--- src/rtl/memory_read_control_pkg.sv ---
// Shared memory constants: read-FSM state encodings, writer step, RAM access-type codes.
package memory_read_control_pkg;

    typedef enum logic [2:0] {
        ST_IDLE    = 3'd0,
        ST_PEND    = 3'd1,
        ST_ISSUE   = 3'd2,
        ST_WAIT    = 3'd3,
        ST_CAPTURE = 3'd4
    } rd_state_e;

    // Process step during which the RAM port belongs to the writer.
    localparam logic [2:0] WRITE_STEP_DEFAULT = 3'b100;

    typedef enum logic [1:0] {
        ACC_TYPE_0 = 2'd0,
        ACC_TYPE_1 = 2'd1,
        ACC_TYPE_2 = 2'd2,
        ACC_TYPE_3 = 2'd3
    } access_type_e;

    // Location index is {p2, type}; a sweep visits 0..LOC_LAST.
    localparam logic [2:0] LOC_FIRST = {1'b0, ACC_TYPE_0};
    localparam logic [2:0] LOC_LAST  = {1'b1, ACC_TYPE_3};

endpackage

--- src/rtl/memory_read_control_latency_counter.sv ---
// Read latency countdown: loaded at issue, decremented while waiting on the RAM.
module read_latency_counter #(
    parameter int WIDTH = 2
) (
    input  logic             clock,
    input  logic             reset,
    input  logic             load,
    input  logic [WIDTH-1:0] load_value,
    input  logic             dec,
    output logic [WIDTH-1:0] count,
    output logic             last
);

    // NOTE: sequential state uses non-blocking assignments so every flop samples pre-edge values.
    always_ff @(posedge clock) begin
        if (reset) begin
            count <= '0;
        end else if (load) begin
            count <= load_value;
        end else if (dec && (count != '0)) begin
            count <= count - 1'b1;
        end
    end

    // The decrement that takes the count to zero is the last wait cycle.
    assign last = (count == WIDTH'(1));

endmodule

--- src/rtl/memory_read_control.sv ---
// Read side of the shared score RAM: single reads or an 8-location sweep, yielding the port on writer steps.
module memory_read_control
    import memory_read_control_pkg::*;
#(
    parameter int         RD_LATENCY = 2,
    parameter logic [2:0] WRITE_STEP = WRITE_STEP_DEFAULT
) (
    input  logic        clock,
    input  logic        reset,
    input  logic        req,
    input  logic        sweep,
    input  logic        req_p2,
    input  logic [1:0]  req_type,
    input  logic [2:0]  process,
    input  logic [7:0]  ram_result,
    output logic        access_p2,
    output logic [1:0]  access_type,
    output logic        wren,
    output logic        rd_active,
    output logic [10:0] memory_out,
    output logic        out_valid,
    output logic        busy,
    output logic        done
);

    localparam logic [1:0] LAT_LOAD = 2'(RD_LATENCY - 1);

    rd_state_e  state_q, state_d;
    logic [2:0] loc_q;
    logic       sweep_q;
    logic [2:0] proc_q;
    logic       write_step;
    logic [1:0] lat_count;
    logic       lat_last;

    assign write_step = (process == WRITE_STEP);
    assign wren       = 1'b0;

    read_latency_counter #(.WIDTH(2)) u_lat (
        .clock      (clock),
        .reset      (reset),
        .load       ((state_q == ST_ISSUE) && !write_step),
        .load_value (LAT_LOAD),
        .dec        ((state_q == ST_WAIT) && !write_step),
        .count      (lat_count),
        .last       (lat_last)
    );

    always_ff @(posedge clock) begin
        if (reset) state_q <= ST_IDLE;
        else       state_q <= state_d;
    end

    // NOTE: state_d gets a default before the case so no branch can infer a latch.
    always_comb begin
        state_d = state_q;
        unique case (state_q)
            ST_IDLE:    if (req) state_d = ST_PEND;
            ST_PEND:    if (!write_step) state_d = ST_ISSUE;
            ST_ISSUE: begin
                if (write_step)           state_d = ST_PEND;
                else if (RD_LATENCY == 1) state_d = ST_CAPTURE;
                else                      state_d = ST_WAIT;
            end
            ST_WAIT: begin
                if (write_step)    state_d = ST_PEND;
                else if (lat_last) state_d = ST_CAPTURE;
            end
            ST_CAPTURE: state_d = (sweep_q && (loc_q != LOC_LAST)) ? ST_PEND : ST_IDLE;
            default:    state_d = ST_IDLE;
        endcase
    end

    // The port is released combinationally the moment the writer step appears.
    always_comb begin
        rd_active   = ((state_q == ST_ISSUE) || (state_q == ST_WAIT)) && !write_step;
        busy        = (state_q != ST_IDLE);
        access_p2   = rd_active ? loc_q[2]   : 1'b0;
        access_type = rd_active ? loc_q[1:0] : ACC_TYPE_0;
    end

    always_ff @(posedge clock) begin
        if (reset) begin
            loc_q      <= LOC_FIRST;
            sweep_q    <= 1'b0;
            proc_q     <= 3'b000;
            memory_out <= 11'b0;
            out_valid  <= 1'b0;
            done       <= 1'b0;
        end else begin
            out_valid <= 1'b0;
            done      <= 1'b0;
            unique case (state_q)
                ST_IDLE: begin
                    if (req) begin
                        sweep_q <= sweep;
                        loc_q   <= sweep ? LOC_FIRST : {req_p2, req_type};
                    end
                end
                ST_ISSUE: begin
                    if (!write_step) proc_q <= process;
                end
                ST_CAPTURE: begin
                    memory_out <= {proc_q, ram_result};
                    out_valid  <= 1'b1;
                    if (sweep_q) begin
                        loc_q <= loc_q + 3'd1;
                        done  <= (loc_q == LOC_LAST);
                    end else begin
                        done <= 1'b1;
                    end
                end
                default: ;
            endcase
        end
    end

endmodule

--- config.mk ---
export PLATFORM = ihp-sg13g2
export DESIGN_NAME = memory_read_control
export DESIGN_NICKNAME = d
export VERILOG_FILES = /design/src/rtl/memory_read_control_pkg.sv /design/src/rtl/memory_read_control_latency_counter.sv /design/src/rtl/memory_read_control.sv
export SDC_FILE = /design/constraint.sdc
export NUM_CORES = 1
export LEC_CHECK = 0
export BUFFER_PORTS_ARGS = -buffer_cell sg13g2_buf_2
export CORE_MARGIN = 24
export CORE_UTILIZATION = 56
export DETAILED_ROUTE_END_ITERATION = 10
export PLACE_DENSITY = 0.92
export SLEW_MARGIN = 40
export SYNTH_ARGS = -nofsm -noshare
export SYNTH_HDL_FRONTEND = slang
export SYNTH_SLANG_ARGS = --single-unit
--- constraint.sdc ---
create_clock -name clock -period 2.5 [get_ports clock]
set_input_delay 0.5 -clock clock [delete_from_list [all_inputs] [get_ports clock]]
set_output_delay 0.5 -clock clock [all_outputs]
set_load 0.005 [all_outputs]
Word level (Yosys, flattened, before mapping) --
Index checks and enable logic that the tools add are counted.
Operators by class: $add $sub $neg 2, eq/ne operators 12, mux-type cells 17, bitwise gates (word level) 2, reductions and logical operators 18
Operator list (count):
- $mux W3 | 7
- $pmux W3 S5 | 1
- $eq A3 B3 Y1 const B | 3
- $eq A3 B2 Y1 const B | 2
- $mux W1 | 6
- $ne A2 B2 Y1 const B | 3
- $ne A3 B3 Y1 const B | 2
- $pmux W3 S2 | 1
- $reduce_and A3 Y1 | 2
- $reduce_bool A2 Y1 | 3
- $logic_and A1 B1 Y1 | 5
- $mux W2 | 2
- $reduce_and A2 Y1 | 2
- $reduce_or A2 Y1 | 2
- $add A3 B1 Y3 const B | 1
- $eq A3 B1 Y1 const B | 1
- $logic_not A3 Y1 | 1
- $reduce_bool A3 Y1 | 1
- $eq A2 B1 Y1 const B | 1
- $not A1 Y1 | 2
- $sub A2 B1 Y2 const B | 1
- $logic_not A1 Y1 | 1
- $logic_or A1 B1 Y1 | 1
Storage, ports and cells: bits in registers 25, input port bits 18, word-level logic and storage cells 60

Logic depth before layout (Yosys ltp) --
Gate-level depths: netlist of run 1.
depth in word-level cells 6, depth in mapped cells 6, gate-level depth less buffers 4

By module --
A second synthesis of run 1 with hierarchy kept.
Second synthesis, totals: cells, all modules 145, area total of the unflattened synthesis 2380.4 sq um
By module, submodules not included:
- memory_read_control | instances 1, cells an instance 132, area an instance 2182.7 sq um, seq. area each 1126.7 sq um
- read_latency_counter | instances 1, cells an instance 13, area an instance 197.7 sq um, seq. area each 98.0 sq um

Worst setup path before layout of run 1 --
OpenSTA, ideal clock, no wires.
kind input port to output port, start input port process[0], end output port access_p2, data arrival time 0.771 ns, data required time 2.000 ns, path slack 1.229 ns, stages on the path 3, buffers on the path 0, path through nor2_1 > a21oi_2 > and2_1
Between the ends: longest elaborated chain between the ends 4
RTL lines:
- start: declaration | RTL line memory_read_control.sv:14 | input logic [2:0] process,
- $eq A3 B3 Y1 | RTL line memory_read_control.sv:36 | assign write_step = (process == WRITE_STEP);
- $logic_not A1 Y1
- $logic_and A1 B1 Y1 | RTL line memory_read_control.sv:76 | rd_active = ((state_q == ST_ISSUE) || (state_q == ST_WAIT)) && !write_step;
- net rd_active | RTL line memory_read_control.sv:19 | output logic rd_active,
- $mux W1 | RTL line memory_read_control.sv:78 | access_p2 = rd_active ? loc_q[2] : 1'b0;
- end: declaration | RTL line memory_read_control.sv:16 | output logic access_p2,
The timed path passes the listed nets, and every way through them passes these cells.

Worst setup path after layout of run 1 --
start input port process[0], end output port access_p2
Between the ends: longest elaborated chain between the ends 4
RTL lines (RTL line):
- $eq A3 B3 Y1 | memory_read_control.sv:36
- $logic_not A1 Y1
- $logic_and A1 B1 Y1 | memory_read_control.sv:76
- $mux W1 | memory_read_control.sv:78
Every way passes these cells.

==> run metrics, run 1 <==
status finished, final reports clean; clk buf depth 2; # hold bufs at CTS 0; Die ar. 12,600 sq um; Synth Warn # 1; LEAKAGE 81.5 nW; CTS tree done; Yosys cell types 29; # diodes 0; Post-Synthesis Cells 142; Fin. Hold Viols 0; DP Area 2740 sq um; Compound-Gate Fraction of Synth Area 13.2%; RSZ-0062 raised after global routing false; Setup WS post-layout 1030 ps; initial antenna violation count 0; Setup TNS 0 ps; flops & latches, synth 25; final cell count without fillers 208; TritonCTS Sinks 25; routed vias 1,144; XOR/XNOR Fraction of Synth Area 0%; largest cells by area after synthesis dfrbpq_1, nand2_1, a21oi_1; reg-to-reg slack, setup 1360 ps; kind of critical path in -> out; core area 3860 sq um; layout overhead on the synthesized area 22.0%; Placed Cells 200; Die Height 112 microns; Clk pwr share 17.4%; fin area 2800 sq um; Overflow after GRT 0; cell taking the most area after synthesis dfrbpq_1; Setup WS pre-CTS 1040 ps; Via density 5.50; Pins Over Slew Limit 0; placer congestion estimate 0.549; WL Metal3 1890 microns; maximum vdd drop 4790 uV; Crit Path Max Fanout 7; post-route clock period utilization 58.8%; Worst-path clk slew 70 ps; worst skew pair latency 210 ps; vias in the first global route 1,132; CP required 2000 ps; htree depth 2; Remaining DRCs 0; initial cell density of the core 59.5%; Metal4 wire length 196 microns; post_cts resized 0; CP endpoint kind primary output; 1st-iter DRT viols 132; share of cells above drive strength 1 22.1%; TAP cells 0; CTS buffer count 5; I/O pin count 37; pwr/cell area 269 nW/um^2; CP arrival 970 ps; post-synthesis sequential area ratio 53.3%; Total GRT Usage 5.21%; Max-Cap Viols 0; Slew headroom 91.2%; simple logic cell fraction of the synthesized area 26.9%; Layout fillers 173; fin crit period 1470 ps; CP Launch Type input pin; Net Sw Power 0.132 mW; WL per Instance 21.4 microns; mux contribution to synthesized area 0.790%; cell with the most instances after synthesis nand2_1; nets@finish 225; sequential power share 74.2%; Int Pwr 0.622 mW; Post-synth top cells nand2_1, dfrbpq_1, a21oi_1, nor2_1, o21ai_1; largest net degree at the start of global routing 9; postcts setup bufs 0; first-pass GRT wire length 7020 microns; Hold WS 306 ps; max-fanout violation count 0; IO buf count 35; final setup skew 3.30 ps; num rows 16; syn_area_per_cell 16.2 sq um; largest family of logic cells by synthesized area simple AND/OR/NAND/NOR gates; final setup violation count 0; area share of the largest cell type after synthesis 53.3%; Logic pwr share 8.4%; Routed WL 4460 microns; switching share of power 17.5%; Achievable Freq 680 MHz; top_reg_cell synth dfrbpq_1; drt pass-1 iters 4; Worst-Margin Slew 220 ps; Post-Syn Area 2300 sq um; DP Wirelength 3660 microns; class of the worst hold path reg -> reg; Root Driver buf_2; Die Width 112 microns; ANT nets after route 0; Routed Metal2 length 2380 microns
metal layers:
layer,part of all wire (%),up-vias,global-route usage (%)
Metal3,42,40,7.63
Metal5,0,-,0
Metal1,-,601,-
Metal2,53,503,13.7
Metal4,4.4,0,0.267
through the flow:
stage | utilization (%) | power [mW]
2_1_floorplan | - | 0.609
3_3_place_gp | 71.0 | 0.630
3_5_place_dp | 71.0 | 0.633
4_1_cts | 72.6 | 0.757
5_1_grt | 72.6 | 0.781
6_report | 72.6 | 0.753
sequential cells by signal, indices dropped and copies added (netlist names):
signal,cells
state_q,3
done,1
out_valid,1
loc_q,3
u_lat.count,2
proc_q,3
memory_out,11
sweep_q,1
worst max-delay path, stage by stage:
cell,delay [ps]
buf_2,70
nor2_1,90
a21oi_2,130
and2_1,110
buf_2,70
cell families (layout without fill, tap and decap cells):
kind of cell,after synthesis,after routing
multiplexers,1,1
other,2,26
AO/OA/AOI/OAI,31,31
flip-flops,25,25
buffers and inverters,12,54
AND/OR/NAND/NOR,71,71
worst paths after layout:
| kind | start | endpoint | depth (start not counted) |
|---|---|---|---|
| hold / removal | memory_out[8]$_SDFFE_PP0P_ | memory_out[8]$_SDFFE_PP0P_ | 2 |
| setup / recovery | process[0] | access_p2 | 5 |
| hold reg to reg | memory_out[8]$_SDFFE_PP0P_ | memory_out[8]$_SDFFE_PP0P_ | 2 |
| setup reg to reg | state_q[2]$_SDFFE_PP0P_ | memory_out[6]$_SDFFE_PP0P_ | 6 |
cell usage in the layout (no fill, tap or decap), types with 5 or more instances in the layout:
| cell | count |
|---|---|
| a21oi_1 | 19 |
| and2_1 | 5 |
| buf_1 | 6 |
| buf_2 | 40 |
| dfrbpq_1 | 25 |
| inv_1 | 8 |
| nand2_1 | 30 |
| nand3_1 | 5 |
| nor2_1 | 7 |
| nor2b_1 | 6 |
| o21ai_1 | 7 |
| tiehi | 25 |
layout make-up:
class                      instances  area, sq um  area share [%]
clock inverter                     3         16.3           0.583
timing repair buffer              41          361            12.9
tie                               26          189            6.73
inverter                           5         27.2           0.971
clock buffer                       5         45.4            1.62
sequential                        25         1220            43.7
multi-input combinational        103          940            33.5
power by group through the flow:
stage | clock (mW) | sequential (mW) | combinational [mW]
floorplan | 0 | 0.568 | 0.0409
global placement | 0 | 0.570 | 0.0598
CTS | 0.137 | 0.558 | 0.0625
finish | 0.131 | 0.559 | 0.0635
detailed placement | 0 | 0.571 | 0.0621
global route | 0.152 | 0.558 | 0.0709
(Power assumes the default switching activity.)
==> run 2: changes to the inputs <==
ABC_AREA = 1   (was default)
CORE_UTILIZATION = 53   (was 56)
PLACE_DENSITY = 0.88   (was 0.92)
clock period = 1.4 ns   (was 2.5 ns; I/O delays follow)
==> run metrics, run 2 <==
Pins Over Slew Limit 0 (unchanged); Overflow after GRT 0 (unchanged); largest net degree at the start of global routing 9 (unchanged); area of the multi-input gates 914 sq um (was 940 sq um); CP endpoint kind primary output (unchanged); final setup violation count 0 (unchanged); Synth Warn # 1 (unchanged); CP required 1120 ps (was 2000 ps); placer congestion estimate 0.536 (was 0.549); layout overhead on the synthesized area 23.5% (was 22.0%); final setup skew 8.06 ps (was 3.30 ps); top_reg_cell synth dfrbpq_1 (unchanged); Fin. Hold Viols 0 (unchanged); Total GRT Usage 4.99% (was 5.21%); worst path bufs/invs 2 (unchanged); worst r2r path cells 6 (unchanged); CTS tree done (unchanged); IO buf count 35 (unchanged); class of the worst hold path in -> reg (was reg -> reg); number of flip-flops in the largest register 11 (unchanged); fin area 2880 sq um (was 2800 sq um); simple logic cell fraction of the synthesized area 23.8% (was 26.9%); syn_area_per_cell 14.9 sq um (was 16.2 sq um); Compound-Gate Fraction of Synth Area 14.8% (was 13.2%); crit-path cells inv_4 -> nor2_2 -> nand2_1 -> nor2_1 -> buf_2 (was buf_2 -> nor2_1 -> a21oi_2 -> and2_1 -> buf_2); CP arrival 890 ps (was 970 ps); Top delay family on crit path simple AND/OR/NAND/NOR gates (unchanged); first-pass GRT wire length 7020 microns (unchanged); Worst-path clk slew 80 ps (was 70 ps); Via density 5.10 (was 5.50); Die Height 114 microns (was 112 microns); DP Wirelength 3650 microns (was 3660 microns); I/O pin count 37 (unchanged); Total Power 1.51 mW (was 0.753 mW); mux contribution to synthesized area 0% (was 0.790%); reg-to-reg slack, setup 280 ps (was 1360 ps); # diodes 0 (unchanged); max-fanout violation count 0 (unchanged); Slew headroom 91.9% (was 91.2%); register area 1220 sq um (unchanged); RSZ-0062 raised after global routing false (unchanged); largest family of logic cells by synthesized area simple AND/OR/NAND/NOR gates (unchanged); Root Driver buf_2 (unchanged); worst skew pair latency 210 ps (about the same); post-synthesis sequential area ratio 52.5% (was 53.3%); kind of critical path reg -> out (was in -> out); XOR/XNOR Fraction of Synth Area 0.623% (was 0%); initial cell density of the core 58.2% (was 59.5%); routed vias 1,142 (was 1,144); Remaining DRCs 0 (unchanged); commonest non-fill, non-tap cell in the layout buf_2 (unchanged); maximum vdd drop 3060 uV (was 4790 uV); Setup TNS 0 ps (unchanged); cell with the most instances after synthesis dfrbpq_1 (was nand2_1); hold path cells 2 (unchanged); initial antenna violation count 0 (unchanged); pwr/cell area 526 nW/um^2 (was 269 nW/um^2); vias in the first global route 1,114 (was 1,132); TritonCTS Sinks 25 (unchanged); Yosys cell types 24 (was 29); Die Width 114 microns (was 112 microns); WL per Instance 19.8 microns (was 21.4 microns); post_cts resized 0 (unchanged); Post-Synthesis Cells 156 (was 142); Die ar. 13,100 sq um (was 12,600 sq um); largest cells by area after synthesis dfrbpq_1, a21oi_1, nand2_1 (was dfrbpq_1, nand2_1, a21oi_1); Top reg by flops memory_out (unchanged); TAP cells 0 (unchanged); CTS buffer count 5 (unchanged); postcts setup bufs 0 (unchanged); Post-Syn Area 2330 sq um (was 2300 sq um); core area 4010 sq um (was 3860 sq um); ANT nets after route 0 (unchanged); Max-Cap Viols 0 (unchanged); Routed WL 4450 microns (was 4460 microns); cell taking the most area after synthesis dfrbpq_1 (unchanged); post-route clock period utilization 83.4%; Worst-Margin Slew 204 ps (was 220 ps); slowest CP cell dfrbpq_1 (was a21oi_2); commonest cells after routing, fill and taps aside buf_2, dfrbpq_1, tiehi (was buf_2, nand2_1, dfrbpq_1, tiehi, a21oi_1); status finished, final reports clean (unchanged); drt pass-1 iters 4 (unchanged); Post-synth top cells dfrbpq_1, a21oi_1, nand2_1, inv_1, o21ai_1 (was nand2_1, dfrbpq_1, a21oi_1, nor2_1, o21ai_1); r2r endpoint memory_out[2]$_SDFFE_PP0P_ (was memory_out[6]$_SDFFE_PP0P_); # hold bufs at CTS 0 (unchanged); share of cells above drive strength 1 24.1% (was 22.1%); hold-critical path endpoint loc_q[1]$_SDFFE_PP0P_ (was memory_out[8]$_SDFFE_PP0P_); Achievable Freq 856 MHz; DP Area 2820 sq um (was 2740 sq um); Layout fillers 210 (was 173); clk buf depth 2 (unchanged); Crit Path Max Fanout 4 (was 7); Hold Crit Start reset (was memory_out[8]$_SDFFE_PP0P_); CP Launch Type flop (was input pin); flops & latches, synth 25 (unchanged); fin crit period 1170 ps; 1st-iter DRT viols 83 (was 132); area share of the largest cell type after synthesis 52.5% (was 53.3%); num rows 16 (unchanged); LEAKAGE 82.0 nW (was 81.5 nW); nets@finish 241 (was 225); htree depth 2 (unchanged); CP max stage delay 260 ps (was 130 ps); Critical R2R Launch state_q[0]$_SDFFE_PP0P_ (was state_q[2]$_SDFFE_PP0P_)
==> run 2: area by class of cell <==
type                            instances  share of cell area (%)
Inverter                               22                    4.47
Tie cell                               26                    6.55
Multi-Input combinational cell        102                    31.8
Sequential cell                        25                    42.5
Timing Repair Buffer                   41                    12.5
Clock buffer                            5                    1.58
Clock inverter                          3                   0.567
==> run 2: power by group <==
| part | internal (mW) | switching, mW |
|---|---|---|
| Clock | 0.0786 | 0.160 |
| Sequential | 1.02 | 0.0333 |
| Combinational | 0.0941 | 0.125 |
==> run 2: per-stage QoR <==
| step | utilization [%] | setup slack, ps | hold slack, ps | instances |
|---|---|---|---|---|
| floorplan | - | 575 | 270 | 180 |
| global placement | 70.3 | 395 | 275 | 216 |
| detailed placement | 70.3 | 340 | 279 | 216 |
| CTS | 71.9 | 218 | 241 | 224 |
| global route | 71.9 | 77.0 | 236 | 224 |
| finish | 71.9 | 232 | 247 | 224 |
==> run 2: worst register-to-register path, stage delays in order, from the launching register on <==
cell	delay [ps]
dfrbpq_1	280
nor2_2	120
nand2_2	110
buf_1	150
buf_1	160
o21ai_1	120
a21oi_1	50
==> run 2: per-layer routing <==
metal   vias to the layer above  share of wire (%)  track usage [%]  wire length, microns
Metal5                        -                  0                0                     0
Metal3                       24                 43             7.23                  1930
Metal2                      495                 54             13.5                  2390
Metal4                        0                2.8                0                   126
Metal1                      623                  -                -                     -
==> run 2: worst max path at each step <==
stage | endpoint | startpoint | cells past startpoint | slack (ps)
finish | access_type[0] | state_q[1]$_SDFFE_PP0P_ | 5 | 230
global route | access_p2 | state_q[1]$_SDFFE_PP0P_ | 5 | 80
CTS | access_type[0] | state_q[1]$_SDFFE_PP0P_ | 5 | 220
detailed placement | memory_out[2]$_SDFFE_PP0P_ | state_q[0]$_SDFFE_PP0P_ | 6 | 340
global placement | access_type[0] | process[0] | 6 | 400
floorplan | loc_q[0]$_SDFFE_PP0P_ | state_q[0]$_SDFFE_PP0P_ | 6 | 580
==> run 2: logic make-up after synthesis <==
kind of cell / Yosys count
and+or+nand+nor: 63
buffers and inverters: 27
xor gates and xnor gates: 1
AOI/OAI and AO/OA: 38
DFF: 25
other: 2
==> run 3: changes to the inputs <==
CORE_UTILIZATION = 47   (was 53)
PLACE_DENSITY = 0.83   (was 0.88)
clock period = 1 ns   (was 1.4 ns; I/O delays follow)
==> run metrics, run 3 (synthesized netlist as in run 2, its figures left out) <==
status finished, violations left (was finished, final reports clean); failing checks negative setup slack; CP endpoint kind primary output (unchanged); crit-path cells inv_4 -> nor2_2 -> nand2_2 -> nor2b_1 -> buf_2 (was inv_4 -> nor2_2 -> nand2_1 -> nor2_1 -> buf_2); Overflow after GRT 0 (unchanged); CTS buffer count 5 (unchanged); Setup WS pre-CTS 76.5 ps (was 340 ps); Via density 5.00 (was 5.10); clk buf depth 2 (unchanged); kind of critical path reg -> out (unchanged); IO buf count 35 (unchanged); Pins Over Slew Limit 0 (unchanged); TritonCTS Sinks 25 (unchanged); fin crit period 1010 ps; RSZ-0062 raised after global routing true (was false); worst r2r path cells 7 (was 6); Die Width 118 microns (was 114 microns); Achievable Freq 992 MHz; Placed Cells 218 (was 216); initial antenna violation count 0 (unchanged); Die Height 118 microns (was 114 microns); maximum vdd drop 6170 uV (was 3060 uV); CP max stage delay 210 ps (was 260 ps); number of flip-flops in the largest register 11 (unchanged); # diodes 0 (unchanged); commonest cells after routing, fill and taps aside buf_2, tiehi, dfrbpq_1 (was buf_2, dfrbpq_1, tiehi); Setup TNS -8.54 ps (was 0 ps); Total Power 2.26 mW (was 1.51 mW); htree depth 2 (unchanged); CP required 800 ps (was 1120 ps); Setup WS post-layout -8.54 ps (was 232 ps); worst setup path start state_q[1]$_SDFFE_PP0P_ (unchanged); nets@finish 253 (was 241); routed vias 1,181 (was 1,142); num rows 17 (was 16); 1st-iter DRT viols 67 (was 83); first-pass GRT wire length 7160 microns (was 7020 microns); pwr/cell area 745 nW/um^2 (was 526 nW/um^2); final setup violation count 1 (was 0); final setup skew 6.15 ps (was 8.06 ps); drt pass-1 iters 4 (unchanged); Fin. Hold Viols 0 (unchanged); Max-Cap Viols 0 (unchanged); Worst-path clk slew 50 ps (was 80 ps); CTS tree done (unchanged); core area 4500 sq um (was 4010 sq um); Root Driver buf_4 (was buf_2); placer congestion estimate 0.548 (was 0.536); LEAKAGE 104 nW (was 82.0 nW); I/O pin count 37 (unchanged); sequential power share 65.7% (was 69.7%); initial cell density of the core 51.8% (was 58.2%); TAP cells 0 (unchanged); DP Wirelength 3550 microns (was 3650 microns); Hold WS 194 ps (was 247 ps); max-fanout violation count 0 (unchanged); layout overhead on the synthesized area 30.3% (was 23.5%); Clk pwr share 18.4% (was 15.8%); reg-to-reg slack, setup 50 ps (was 280 ps); largest net degree at the start of global routing 9 (unchanged); WL per Instance 19.1 microns (was 19.8 microns); post-route clock period utilization 101%; Worst-Margin Slew 201 ps (was 204 ps); switching share of power 20.2% (was 21.0%); r2r endpoint loc_q[2]$_SDFFE_PP0P_ (was memory_out[2]$_SDFFE_PP0P_); Critical R2R Launch state_q[1]$_SDFFE_PP0P_ (was state_q[0]$_SDFFE_PP0P_); Int Pwr 1.81 mW (was 1.20 mW); # hold bufs at CTS 0 (unchanged); Die ar. 14,000 sq um (was 13,100 sq um); Crit Path Max Fanout 4 (unchanged); class of the worst hold path in -> reg (unchanged); Remaining DRCs 0 (unchanged); crit path capture access_p2 (was access_type[0]); Top reg by flops memory_out (unchanged); Total GRT Usage 4.64% (was 4.99%); commonest non-fill, non-tap cell in the layout buf_2 (unchanged); slowest CP cell dfrbpq_2 (was dfrbpq_1); CP Launch Type flop (unchanged); CP arrival 810 ps (was 890 ps); Routed WL 4510 microns (was 4450 microns); ANT nets after route 0 (unchanged); Slew headroom 92.0% (was 91.9%); final cell count without fillers 236 (was 224); share of cells above drive strength 1 28.4% (was 24.1%); Logic pwr share 16.0% (was 14.5%); Net Sw Power 0.457 mW (was 0.319 mW); vias in the first global route 1,167 (was 1,114); worst skew pair latency 200 ps (was 210 ps)
[run 3: cell count changes in the layout (fill, tap and decap cells not counted)]
| cell | before | now |
|---|---|---|
| buf_2 | 40 | 39 |
| nor2b_2 | 3 | 4 |
| buf_4 | 0 | 7 |
| nor2_1 | 15 | 12 |
| nand2_1 | 20 | 19 |
| nor2_2 | 2 | 5 |
| dfrbpq_1 | 25 | 23 |
| nor2b_1 | 5 | 4 |
| nand2_2 | 4 | 5 |
| buf_1 | 6 | 12 |
| dfrbpq_2 | 0 | 2 |
[run 3: metal layers]
metal	part of all wire [%]	routed length, microns	vias up	global-route usage [%]
Metal2	53	2390	517	11.7
Metal4	1.3	60	0	0
Metal5	0	0	-	0
Metal1	-	-	650	-
Metal3	46	2060	14	7.37
[run 3: power by group through the flow]
stage | registers [mW] | logic (mW) | clock network (mW)
after floorplan | 1.50 | 0.208 | 0
final | 1.49 | 0.362 | 0.415
after CTS | 1.49 | 0.328 | 0.429
after global routing | 1.49 | 0.410 | 0.468
after detailed placement | 1.51 | 0.308 | 0
after global placement | 1.50 | 0.306 | 0
[run 3: layout make-up]
cell class | instances | area, sq um
Timing Repair Buffer | 53 | 470
Tie cell | 26 | 189
Clock buffer | 5 | 72.6
Clock inverter | 3 | 16.3
Inverter | 22 | 129
Sequential cell | 25 | 1230
Fill cell | 242 | 1470
Multi-Input combinational cell | 102 | 933
[run 3: metrics by stage]
step,cell area (sq um),util [%]
2_1_floorplan,2510,-
6_report,3040,67.4
3_5_place_dp,2830,62.9
3_3_place_gp,2830,62.9
4_1_cts,2960,65.8
5_1_grt,3040,67.4
[run 3: timing repair]
| item | CTS | global route |
|---|---|---|
| endpoints found under the setup margin | 4 | 19 |
| gates resized for setup | 5 | 6 |
| pin swaps | 1 | 5 |
| setup buffers | 3 | 7 |
[run 3: how the worst min path moves through the flow]
stage | slack (ps) | to | start | cells after the start
4_1_cts | 190 | proc_q[1]$_SDFFE_PP0P_ | process[1] | 3
2_1_floorplan | 270 | u_lat.count[1]$_SDFFE_PP0P_ | u_lat.count[1]$_SDFFE_PP0P_ | 2
3_5_place_dp | 280 | memory_out[5]$_SDFFE_PP0P_ | memory_out[5]$_SDFFE_PP0P_ | 2
6_report | 190 | proc_q[2]$_SDFFE_PP0P_ | process[2] | 3
5_1_grt | 190 | proc_q[1]$_SDFFE_PP0P_ | process[1] | 3
3_3_place_gp | 270 | memory_out[1]$_SDFFE_PP0P_ | memory_out[1]$_SDFFE_PP0P_ | 2
[run 3: worst max-delay path: cells and delay by family (launching register included)]
kind / cells / cell delay (ps)
buffers and inverters: 2 / 120
and+or+nand+nor: 3 / 280
DFF: 1 / 210
